File: src/rtl/vend_pkg.sv
// Shared vending definitions: coin encoding and values, credit FSM states,
// and the default item prices used by both the purchase and credit managers.
package vend_pkg;

    localparam logic [1:0] NICKEL  = 2'b00;
    localparam logic [1:0] DIME    = 2'b01;
    localparam logic [1:0] QUARTER = 2'b10;
    localparam logic [1:0] DOLLAR  = 2'b11;

    localparam logic [7:0] VAL_NICKEL  = 8'd5;
    localparam logic [7:0] VAL_DIME    = 8'd10;
    localparam logic [7:0] VAL_QUARTER = 8'd25;
    localparam logic [7:0] VAL_DOLLAR  = 8'd100;

    localparam logic [7:0] DEF_PRICE_APPLE  = 8'd75;
    localparam logic [7:0] DEF_PRICE_BANANA = 8'd20;
    localparam logic [7:0] DEF_PRICE_CARROT = 8'd30;
    localparam logic [7:0] DEF_PRICE_DATE   = 8'd40;

    typedef enum logic {
        IDLE,
        CHANGE
    } state_e;

    function automatic logic [7:0] coin_value(input logic [1:0] coin);
        case (coin)
            NICKEL:  return VAL_NICKEL;
            DIME:    return VAL_DIME;
            QUARTER: return VAL_QUARTER;
            DOLLAR:  return VAL_DOLLAR;
            default: return VAL_NICKEL;
        endcase
    endfunction

endpackage

File: src/rtl/credit_mngr_if.sv
// Coin-in, dispense, refund and change-return signals of the credit manager.
// The master side is the vending environment; the slave side is credit_mngr.
interface credit_mngr_if;

    logic       coin_valid;
    logic [1:0] coin_type;
    logic       apple;
    logic       banana;
    logic       carrot;
    logic       date;
    logic       refund;
    logic       change_ack;
    logic [7:0] credit;
    logic       coin_reject;
    logic       change_valid;
    logic [1:0] change_coin;
    logic       busy;

    modport master (
        output coin_valid, coin_type, apple, banana, carrot, date, refund, change_ack,
        input  credit, coin_reject, change_valid, change_coin, busy
    );

    modport slave (
        input  coin_valid, coin_type, apple, banana, carrot, date, refund, change_ack,
        output credit, coin_reject, change_valid, change_coin, busy
    );

endinterface

File: src/rtl/change_sel.sv
// Greedy change picker: largest returnable coin (quarter, dime, nickel) that
// fits in the current credit. Dollars are never paid back.
module change_sel
    import vend_pkg::*;
(
    input  logic [7:0] credit_i,
    output logic [1:0] coin_o,
    output logic [7:0] value_o
);

    // NOTE: defaults are assigned first so no path through this block infers a latch.
    always_comb begin
        coin_o  = NICKEL;
        value_o = VAL_NICKEL;
        if (credit_i >= VAL_QUARTER) begin
            coin_o  = QUARTER;
            value_o = VAL_QUARTER;
        end else if (credit_i >= VAL_DIME) begin
            coin_o  = DIME;
            value_o = VAL_DIME;
        end
    end

endmodule

File: src/rtl/credit_mngr.sv
// Credit manager: accumulates coins, charges dispensed items on their rising
// edge and pays change or refunds back one coin per valid/ack handshake.
module credit_mngr
    import vend_pkg::*;
#(
    parameter logic [7:0] PRICE_APPLE  = DEF_PRICE_APPLE,
    parameter logic [7:0] PRICE_BANANA = DEF_PRICE_BANANA,
    parameter logic [7:0] PRICE_CARROT = DEF_PRICE_CARROT,
    parameter logic [7:0] PRICE_DATE   = DEF_PRICE_DATE,
    parameter logic [7:0] MAX_CREDIT   = 8'd200
) (
    input  logic         clk,
    input  logic         reset,
    credit_mngr_if.slave bus
);

    state_e     state_q, state_d;
    logic [7:0] credit_q, credit_d;
    logic [3:0] hist_q, hist_d;
    logic       reject_q, reject_d;

    logic [3:0] rise;
    logic [7:0] price;
    logic [8:0] coin_sum;
    logic [1:0] sel_coin;
    logic [7:0] sel_value;

    change_sel u_change_sel (
        .credit_i (credit_q),
        .coin_o   (sel_coin),
        .value_o  (sel_value)
    );

    // Bit order {apple, banana, carrot, date} doubles as the charge priority.
    assign hist_d   = {bus.apple, bus.banana, bus.carrot, bus.date};
    assign rise     = hist_d & ~hist_q;
    assign coin_sum = {1'b0, credit_q} + {1'b0, coin_value(bus.coin_type)};

    always_comb begin
        price = PRICE_DATE;
        if (rise[3])      price = PRICE_APPLE;
        else if (rise[2]) price = PRICE_BANANA;
        else if (rise[1]) price = PRICE_CARROT;
    end

    always_comb begin
        state_d  = state_q;
        credit_d = credit_q;
        reject_d = 1'b0;
        case (state_q)
            IDLE: begin
                if (|rise) begin
                    reject_d = bus.coin_valid;
                    if (credit_q >= price) begin
                        credit_d = credit_q - price;
                        if (credit_q != price) state_d = CHANGE;
                    end
                end else if (bus.refund && (credit_q != '0)) begin
                    reject_d = bus.coin_valid;
                    state_d  = CHANGE;
                end else if (bus.coin_valid) begin
                    if (coin_sum <= {1'b0, MAX_CREDIT}) credit_d = coin_sum[7:0];
                    else                                reject_d = 1'b1;
                end
            end
            CHANGE: begin
                reject_d = bus.coin_valid;
                if (bus.change_ack) begin
                    credit_d = credit_q - sel_value;
                    if (credit_q == sel_value) state_d = IDLE;
                end
            end
            default: state_d = IDLE;
        endcase
    end

    // NOTE: registers use non-blocking assignments so each samples pre-edge values.
    always_ff @(posedge clk) begin
        if (reset) begin
            state_q  <= IDLE;
            credit_q <= '0;
            hist_q   <= '1;
            reject_q <= 1'b0;
        end else begin
            state_q  <= state_d;
            credit_q <= credit_d;
            hist_q   <= hist_d;
            reject_q <= reject_d;
        end
    end

    assign bus.credit       = credit_q;
    assign bus.coin_reject  = reject_q;
    assign bus.change_valid = (state_q == CHANGE);
    assign bus.busy         = (state_q == CHANGE);
    assign bus.change_coin  = sel_coin;

endmodule

File: src/flat_wrapper.sv
// flat-port wrapper written by rule: the top's interface ports become plain ports
module credit_mngr_flat import vend_pkg::*;
#(
    parameter logic [7:0] PRICE_APPLE  = DEF_PRICE_APPLE,
    parameter logic [7:0] PRICE_BANANA = DEF_PRICE_BANANA,
    parameter logic [7:0] PRICE_CARROT = DEF_PRICE_CARROT,
    parameter logic [7:0] PRICE_DATE   = DEF_PRICE_DATE,
    parameter logic [7:0] MAX_CREDIT   = 8'd200
)
  (clk, reset, bus_coin_valid, bus_coin_type, bus_apple, bus_banana, bus_carrot, bus_date, bus_refund, bus_change_ack, bus_credit, bus_coin_reject, bus_change_valid, bus_change_coin, bus_busy);
  credit_mngr_if bus_i ();
  input  logic clk;
  input  logic reset;
  input wire logic [$bits(bus_i.coin_valid)-1:0] bus_coin_valid;
  input wire logic [$bits(bus_i.coin_type)-1:0] bus_coin_type;
  input wire logic [$bits(bus_i.apple)-1:0] bus_apple;
  input wire logic [$bits(bus_i.banana)-1:0] bus_banana;
  input wire logic [$bits(bus_i.carrot)-1:0] bus_carrot;
  input wire logic [$bits(bus_i.date)-1:0] bus_date;
  input wire logic [$bits(bus_i.refund)-1:0] bus_refund;
  input wire logic [$bits(bus_i.change_ack)-1:0] bus_change_ack;
  output wire logic [$bits(bus_i.credit)-1:0] bus_credit;
  output wire logic [$bits(bus_i.coin_reject)-1:0] bus_coin_reject;
  output wire logic [$bits(bus_i.change_valid)-1:0] bus_change_valid;
  output wire logic [$bits(bus_i.change_coin)-1:0] bus_change_coin;
  output wire logic [$bits(bus_i.busy)-1:0] bus_busy;
  assign bus_i.coin_valid = bus_coin_valid;
  assign bus_i.coin_type = bus_coin_type;
  assign bus_i.apple = bus_apple;
  assign bus_i.banana = bus_banana;
  assign bus_i.carrot = bus_carrot;
  assign bus_i.date = bus_date;
  assign bus_i.refund = bus_refund;
  assign bus_i.change_ack = bus_change_ack;
  assign bus_credit = bus_i.credit;
  assign bus_coin_reject = bus_i.coin_reject;
  assign bus_change_valid = bus_i.change_valid;
  assign bus_change_coin = bus_i.change_coin;
  assign bus_busy = bus_i.busy;
  credit_mngr #(.PRICE_APPLE(PRICE_APPLE), .PRICE_BANANA(PRICE_BANANA), .PRICE_CARROT(PRICE_CARROT), .PRICE_DATE(PRICE_DATE), .MAX_CREDIT(MAX_CREDIT)) u_core (.clk(clk), .reset(reset), .bus(bus_i));
endmodule
File: config.mk
export PLATFORM = ihp-sg13g2
export DESIGN_NAME = credit_mngr_flat
export DESIGN_NICKNAME = d
export VERILOG_FILES = /design/src/rtl/vend_pkg.sv /design/src/rtl/credit_mngr_if.sv /design/src/rtl/change_sel.sv /design/src/rtl/credit_mngr.sv /design/src/flat_wrapper.sv
export SDC_FILE = /design/constraint.sdc
export NUM_CORES = 1
export LEC_CHECK = 0
export ABC_AREA = 1
export ABC_CLOCK_PERIOD_IN_PS = 2100
export BUFFER_PORTS_ARGS = -buffer_cell sg13g2_buf_2
export CAP_MARGIN = 20
export CORE_MARGIN = 24
export CORE_UTILIZATION = 60
export DETAILED_ROUTE_END_ITERATION = 8
export GPL_TIMING_DRIVEN = 0
export PLACE_DENSITY = 0.91
export SKIP_CTS_REPAIR_TIMING = 1
export SKIP_LAST_GASP = 1
export SYNTH_ARGS = -nofsm -noshare
export SYNTH_HDL_FRONTEND = slang
export SYNTH_SLANG_ARGS = --single-unit
File: constraint.sdc
create_clock -name clk -period 2.1 [get_ports clk]
set_input_delay 0.21 -clock clk [delete_from_list [all_inputs] [get_ports clk]]
set_output_delay 0.21 -clock clk [all_outputs]
set_load 0.005 [all_outputs]
==> impl_metrics.yaml, run 1 <==
setup_path:
  slowest_stage: "dfrbpq_1"
  reg2reg_from: "u_core.bus.credit[2]"
  reg2reg_depth: 17
  crit_cells: 17
  path_class: "reg -> reg"
  crit_buf_inv: 4
  worstReg2RegEnd: "u_core.bus.credit[2]"
  worstPathRequired_ps: 2160
  worstPathCellList: "buf_1 -> buf_2 -> xnor2_1 -> nand3_1 -> nand2_2 -> nand3_1 -> nand2_2 -> xor2_1 -> nand3_1 -> nand3_1 -> nand2_2 -> nand2_2 -> buf_2 -> nand2_2 -> buf_4 -> nand2_1 -> nor2b_1"
  end_kind: "register"
  crit_family: "simple AND/OR/NAND/NOR gates"
  worst_path_most_repeated_cell: "nand2_2"
  crit_fanout: 8
  crit_path_max_incr_delay_ps: 210
  critical_path.startpoint: "u_core.bus.credit[2]"
  worstPathArrival_ps: 1990
  crit_path_end: "u_core.bus.credit[2]"
  regToRegSetupSlack_ps: 170
  critPathLaunchType: "register"
timing:
  whs_ps: 161
  finalMaxSlewViolations: 0
  hold_viol: 0
  period_needed_ps: 1930
  min_period_over_period: 0.920
  tns_ps: 0
  worstMarginPinSlew_ps: 200
  max_slew_margin: 0.920
  skew_ps: 1.08
  setup_violations: 0
  max_freq_ghz: 0.517
  rsz0062_at_grt: "false"
  drv_fanout: 0
drt:
  routed_wl_mm: 6.31
  via_per_inst: 5.59
  firstDrtPassIters: 4
  route.vias.total: 1872
  drcViolationCount: 0
  drtIter0Drc: 176
  wl_per_cell_microns: 18.8
  ant_nets: 0
logic_synthesis:
  yosysWarnings: 1
  synth_top_area_share: 0.227
  synth.distinct_cells: 24
  synth_seq_cells: 14
  avgSynthCellArea_sq_um: 10.6
  synth_area_sq_mm: 0.00302
  ys_seq_area_frac: 0.227
  synthCells: 284
  yosysTopAreaCell: "dfrbpq_1"
  synthTopCellsByArea: "dfrbpq_1, nand2_1, nand3_1"
clocking:
  clkLatencyLatePin_ps: 170
  cts_root_buf: "buf_4"
  cts_tree: "done"
  numCtsBuffers: 3
  htreeDepth: 1
  cts.clk_slew.worst_paths_ps: 50
  cts.sinks: 14
  clock_path_buffers: 2
power:
  worst_ir_drop_vdd_uv: 6000
  power_density_mw_per_mm2: 592
  leakagePower_nw: 100
floorplanning:
  die_w_microns: 119
  row_count: 18
  ioPinCount: 24
  dieArea_sq_mm: 0.0141
  tapCellCount: 0
  start_util: 0.628
  core_sq_mm: 0.00480
  dieHeight_microns: 119
grt:
  gr-total-overflow: 0
  grt_pass1_wl_mm: 10.3
  top_usage_layer: "Metal2"
  metal3_usage: 0.0893
  grt_pass1_vias: 1808
  antenna_found_initial: 0
  grt_start_max_net_pins: 9
  grt_usage: 0.0620
  grt_util_metal2: 0.167
  grtUsagemetal4: 0.00101
final_layout:
  diodes: 0
  fin_nets: 348
  fin_util: 0.724
  syn_to_final_growth_pct: 15.3
  drive_above_1_share: 0.158
placement:
  numPortBuffers: 22
  hpwlAfterDp_mm: 5.12
  place.gp.congestion: 0.483
run_status:
  status: "completed"
min_path:
  min_path_type: "in -> reg"
  hold_start: "reset"
run:
  cap_violations: 0
-- synthesized netlist by cell type --
cell and n:
xnor2_1 12, o21ai_1 17, buf_1 4, buf_2 1
a21oi_1 13, tiehi 1, nor3_1 8, nand2b_1 5
nor2b_1 13, nor4_1 1, and2_1 1, nand2_2 9
a22oi_1 4, dfrbpq_1 14, nor2_1 26, inv_1 27
buf_16 1, buf_8 1, xor2_1 7, nand4_1 2
nand3_1 28, nor2_2 4, nand2_1 80, inv_2 5
-- worst min path at each step --
| stage | end | slack [ps] | depth (start not counted) |
|---|---|---|---|
| after floorplan | u_core.bus.busy | 260 | 1 |
| after global placement | u_core.bus.busy | 340 | 2 |
| after detailed placement | u_core.bus.busy | 350 | 2 |
| after CTS | u_core.bus.busy | 150 | 2 |
| after global routing | u_core.bus.busy | 150 | 2 |
| final | u_core.bus.busy | 160 | 2 |
-- metrics by stage --
stage	cell area (sq um)	cells	setup WS [ps]	power [mW]
global route	3480	335	1.86	2.25
global placement	3310	319	238	1.83
detailed placement	3370	327	-8.63	1.88
floorplan	3110	297	538	1.52
finish	3480	335	167	2.06
CTS	3410	330	-47.4	2.00
-- cells in the final DEF, fill, tap and decap left out, types with 6 or more instances in the layout --
| master | instances |
|---|---|
| nand2_1 | 80 |
| nand3_1 | 28 |
| nand2_2 | 9 |
| a21oi_1 | 13 |
| dfrbpq_1 | 14 |
| xnor2_1 | 12 |
| inv_2 | 6 |
| nor2b_1 | 13 |
| nor2_1 | 26 |
| tiehi | 14 |
| inv_1 | 26 |
| buf_2 | 26 |
| buf_1 | 12 |
| xor2_1 | 7 |
| nor3_1 | 7 |
| o21ai_1 | 17 |
-- cell type report --
class / instances / area, sq um
fillers: 254 / 1320
tie cells: 14 / 102
clock buffers: 3 / 43.5
plain buffers: 7 / 107
flip-flops and latches: 14 / 686
repair buffers: 35 / 314
inverters: 32 / 185
multi-input cells: 230 / 2040
-- layer usage --
layer   share of wire  routed length [microns]
Metal2           0.52                     3280
Metal3           0.41                     2560
Metal4          0.074                      465
Metal5              0                        0
-- flip-flops by register name, summed over array words and instances, names as in the netlist --
| name | cells |
|---|---|
| u_core.bus.busy | 1 |
| u_core.bus.credit | 8 |
| u_core.hist_q | 4 |
| u_core.bus.coin_reject | 1 |
-- cell families (layout without fill, tap and decap cells) --
| kind of cell | Yosys count | in the layout | share of synthesized area |
|---|---|---|---|
| and+or+nand+nor | 177 | 177 | 0.478 |
| DFF | 14 | 14 | 0.227 |
| buffers and inverters | 39 | 77 | 0.0962 |
| xor gates and xnor gates | 19 | 19 | 0.0914 |
| AOI/OAI and AO/OA | 34 | 34 | 0.105 |
| other | 1 | 14 | 0.00241 |
-- power by group --
part           switching [mW]  internal, mW  total (mW)
sequential             0.0813         0.466       0.547
clock                  0.0540        0.0528       0.107
combinational           0.815         0.591        1.41
total                   0.950          1.11        2.06
Power figures use the tool's default switching activity.
==> run 2: changes to the inputs <==
ABC_CLOCK_PERIOD_IN_PS = 1800   (was 2100)
CAP_MARGIN = 10   (was 20)
PLACE_DENSITY = 0.82   (was 0.91)
clock period = 1.8 ns   (was 2.1 ns; I/O delays follow)
==> impl_metrics.yaml, run 2 (same netlist as run 1, synthesis figures left out) <==
run_status:
  status: "completed"
drt:
  route.vias.total: 2123
  wl_metal4_microns: 684
  via_per_inst: 5.85
  drt-metal2-wl_mm: 3.72
  wl_metal3_mm: 3.18
  wl_per_cell_microns: 20.9
  drtIter0Drc: 159
  routed_wl_mm: 7.59
  drcViolationCount: 0
  topRoutingLayerUsed: "Metal4"
  ant_nets: 0
  firstDrtPassIters: 4
grt:
  grt_start_max_net_pins: 9
  grt_usage: 0.0662
  grt_pass1_vias: 1893
  grt_pass1_wl_mm: 10.9
  gr-total-overflow: 0
  antenna_found_initial: 0
setup_path:
  regToRegSetupSlack_ps: 60
  worstPathArrival_ps: 1800
  reg2reg_from: "u_core.bus.credit[2]"
  crit_buf_inv: 4
  worstPathCellList: "buf_8 -> buf_8 -> nand2_1 -> nand3_1 -> nand2_1 -> nand4_1 -> nand3_1 -> nand2_1 -> nand2_1 -> nand3_1 -> nand3_1 -> nand2_2 -> nand2_2 -> buf_8 -> nand2_2 -> buf_2 -> nand2_1 -> nor2b_2"
  path_class: "reg -> reg"
  crit_family: "simple AND/OR/NAND/NOR gates"
  worstPathRequired_ps: 1850
  slowest_stage: "dfrbpq_2"
  reg2reg_depth: 18
  end_kind: "register"
  worst_path_most_repeated_cell: "nand2_1"
  worstReg2RegEnd: "u_core.bus.credit[5]"
  crit_fanout: 8
  crit_path_max_incr_delay_ps: 200
  critPathLaunchType: "register"
floorplanning:
  core_sq_mm: 0.00480
  die_w_microns: 119
  dieHeight_microns: 119
  dieArea_sq_mm: 0.0141
  tapCellCount: 0
  start_util: 0.628
  row_count: 18
  ioPinCount: 24
final_layout:
  drive_above_1_share: 0.240
  diodes: 0
  syn_to_final_growth_pct: 27.8
  fin_area_sq_mm: 0.00386
  fin_nets: 376
  largest_reg_flops: 8
  layout_common_cells: "nand2_1, buf_1, nand3_1"
  fin_util: 0.803
  final_common_cell: "nand2_1"
clocking:
  cts.clk_slew.worst_paths_ps: 50
  numCtsBuffers: 3
  cts_root_buf: "buf_4"
  cts.sinks: 14
  cts_tree: "done"
  clock_path_buffers: 2
  htreeDepth: 1
  clkLatencyLatePin_ps: 180
min_path:
  whs_path_depth: 2
  hold_start: "reset"
  min_to: "u_core.bus.coin_reject"
  min_path_type: "in -> reg"
power:
  power_density_mw_per_mm2: 723
  worst_ir_drop_vdd_uv: 9140
  leakagePower_nw: 83.8
timing:
  skew_ps: 1.85
  min_period_over_period: 0.967
  period_needed_ps: 1740
  max_freq_ghz: 0.574
  drv_fanout: 0
  hold_viol: 0
  max_slew_margin: 0.922
  finalMaxSlewViolations: 0
  worstMarginPinSlew_ps: 195
  tns_ps: 0
  setup_violations: 0
placement:
  dpl_cell_area_sq_mm: 0.00337
  numPortBuffers: 22
  hpwlAfterDp_mm: 5.41
  place.gp.congestion: 0.476
run:
  cap_violations: 0
-- run 2: cell types whose count changed in the layout (fill, tap and decap cells not counted), moves of 5 or more --
cell	delta
dfrbpq_1	-8
nand2_1	-11
buf_1	+24
dfrbpq_2	+8
buf_8	+5
nand2_2	+11
-- run 2: worst max-delay path by stage --
stage                                    start                   end  depth (start not counted)
after CTS                 u_core.bus.credit[2]  u_core.bus.credit[3]                         16
after floorplan           u_core.bus.credit[5]  u_core.bus.credit[7]                         16
after detailed placement  u_core.bus.credit[2]  u_core.bus.credit[5]                         16
after global routing      u_core.bus.credit[2]  u_core.bus.credit[6]                         18
final                     u_core.bus.credit[2]  u_core.bus.credit[5]                         18
after global placement    u_core.bus.credit[5]  u_core.bus.credit[7]                         16
-- run 2: layout make-up --
type | count | area, sq um
multi-input cells | 230 | 2120
fillers | 237 | 945
flip-flops and latches | 14 | 700
repair buffers | 63 | 581
inverters | 32 | 191
plain buffers | 7 | 123
tie cells | 14 | 102
clock buffers | 3 | 43.5
-- run 2: through the flow --
| stage | instances | setup WS, ps | hold slack (ps) | power [mW] |
|---|---|---|---|---|
| after CTS | 330 | -256 | 129 | 2.34 |
| after global routing | 363 | -90.6 | 126 | 3.02 |
| after detailed placement | 327 | -231 | 322 | 2.20 |
| final | 363 | 58.8 | 136 | 2.79 |
| after floorplan | 297 | 238 | 233 | 1.78 |
| after global placement | 319 | -35.7 | 324 | 2.15 |
-- run 2: per-layer routing --
layer,vias up,track usage
Metal5,-,0
Metal4,0,0
Metal3,121,0.107
Metal2,945,0.165
Metal1,1057,-
-- run 2: where the power goes --
group          internal [mW]  switching [mW]
Sequential             0.557          0.0663
Combinational          0.895            1.14
Clock                 0.0617          0.0669
Total                   1.51            1.28
==> run 3: changes to the inputs <==
CORE_MARGIN = 25   (was 24)
==> impl_metrics.yaml, run 3 (same netlist as run 1, synthesis figures left out) <==
final_layout:
  fin_util: 0.822
  diodes: 0
  drive_above_1_share: 0.271
  fin_area_sq_mm: 0.00392
  final_common_cell: "nand2_1"
  fin_nets: 375
  syn_to_final_growth_pct: 29.9
  layout_common_cells: "nand2_1, buf_1, nand3_1"
  largest_reg_flops: 8
drt:
  firstDrtPassIters: 4
  ant_nets: 0
  routed_wl_mm: 8.03
  via_per_inst: 6.00
  drtIter0Drc: 227
  route.vias.total: 2172
  wl_per_cell_microns: 22.2
  drcViolationCount: 0
power:
  leakagePower_nw: 79.1
  power_density_mw_per_mm2: 742
  worst_ir_drop_vdd_uv: 6350
grt:
  grt_pass1_vias: 1871
  grt_usage: 0.0663
  antenna_found_initial: 0
  gr-total-overflow: 0
  grt_start_max_net_pins: 9
  grt_pass1_wl_mm: 11.1
setup_path:
  crit_path_end: "u_core.bus.credit[0]"
  worstPathCellList: "buf_2 -> inv_2 -> nand3_1 -> nand3_1 -> nand2_1 -> nand4_1 -> buf_1 -> nand3_1 -> nand2_1 -> nand2_1 -> nand3_1 -> nand3_1 -> nand2_2 -> nand2_2 -> buf_8 -> nand2_2 -> buf_8 -> nand2_2 -> nor2b_2"
  crit_path_max_incr_delay_ps: 210
  critPathLaunchType: "register"
  worst_path_most_repeated_cell: "nand3_1"
  worstPathRequired_ps: 1850
  crit_family: "simple AND/OR/NAND/NOR gates"
  slowest_stage: "dfrbpq_2"
  crit_buf_inv: 5
  critical_path.startpoint: "u_core.bus.credit[2]"
  crit_fanout: 5
  end_kind: "register"
  worstReg2RegEnd: "u_core.bus.credit[0]"
  path_class: "reg -> reg"
  worstPathArrival_ps: 1870
  regToRegSetupSlack_ps: -20
  reg2reg_from: "u_core.bus.credit[2]"
  crit_cells: 19
  reg2reg_depth: 19
floorplanning:
  row_count: 18
  tapCellCount: 0
  dieHeight_microns: 121
  dieArea_sq_mm: 0.0146
  start_util: 0.633
  ioPinCount: 24
  core_sq_mm: 0.00477
  die_w_microns: 121
timing:
  hold_viol: 0
  min_period_over_period: 1.01
  finalMaxSlewViolations: 0
  drv_fanout: 0
  fin_ws_ps: -20.0
  skew_ps: 3.49
  period_needed_ps: 1820
  setup_violations: 1
  max_freq_ghz: 0.549
  max_slew_margin: 0.920
  rsz0062_at_grt: "true"
  worstMarginPinSlew_ps: 200
  tns_ps: -20.0
run:
  cap_violations: 0
min_path:
  min_path_type: "in -> reg"
placement:
  numPortBuffers: 22
  place.gp.congestion: 0.477
  hpwlAfterDp_mm: 5.57
  dpl_cell_area_sq_mm: 0.00337
clocking:
  clock_path_buffers: 2
  cts.clk_slew.worst_paths_ps: 50
  clkLatencyLatePin_ps: 180
  cts_root_buf: "buf_4"
  htreeDepth: 1
  numCtsBuffers: 3
  cts_tree: "done"
  cts.sinks: 14
run_status:
  status: "finished, violations left"
  violations: "negative setup slack"
run 3: changes by cell type in the layout (fill, tap and decap cells not counted), sizes merged:
cell and change:
buf -1
run 3: where the power goes:
part           switching [mW]  total (mW)  internal (mW)
Sequential             0.0753       0.632          0.557
Combinational            1.20        2.14          0.946
Clock                  0.0706       0.132         0.0618
run 3: layer usage:
metal   share of wire  vias up  GRT usage  routed length (microns)
Metal1              -     1059          -                        -
Metal2           0.51      959      0.171                     4080
Metal5         0.0024        -          0                       19
Metal3           0.40      152      0.102                     3190
Metal4          0.092        2          0                      742
run 3: cell type report:
class	instances	area (sq um)
Sequential cell	14	700
Clock buffer	3	43.5
Fill cell	220	849
Tie cell	14	102
Timing Repair Buffer	62	606
Multi-Input combinational cell	230	2150
Buffer	7	123
Inverter	32	198
run 3: worst min-delay path by stage:
stage / startpoint / endpoint / slack [ps] / depth (start not counted)
after floorplan: reset / u_core.bus.busy / 230 / 1
after global placement: reset / u_core.bus.busy / 320 / 2
after detailed placement: reset / u_core.bus.busy / 330 / 2
after CTS: reset / u_core.bus.busy / 130 / 2
after global routing: reset / u_core.bus.busy / 130 / 2
final: reset / u_core.bus.busy / 140 / 2
run 3: worst reg2reg max path: cells and delay by family (launching register included):
| kind | cells | stage delay (ps) |
|---|---|---|
| buffers and inverters | 5 | 440 |
| flip-flops | 1 | 210 |
| AND/OR/NAND/NOR | 14 | 1040 |
run 3: stage by stage:
stage | cells | power, mW | setup WS, ps | hold WS [ps]
global route | 362 | 3.11 | -174 | 127
finish | 362 | 2.91 | -20.0 | 142
floorplan | 297 | 1.78 | 238 | 233
global placement | 319 | 2.15 | -13.5 | 324
CTS | 330 | 2.34 | -277 | 129
detailed placement | 327 | 2.20 | -243 | 326
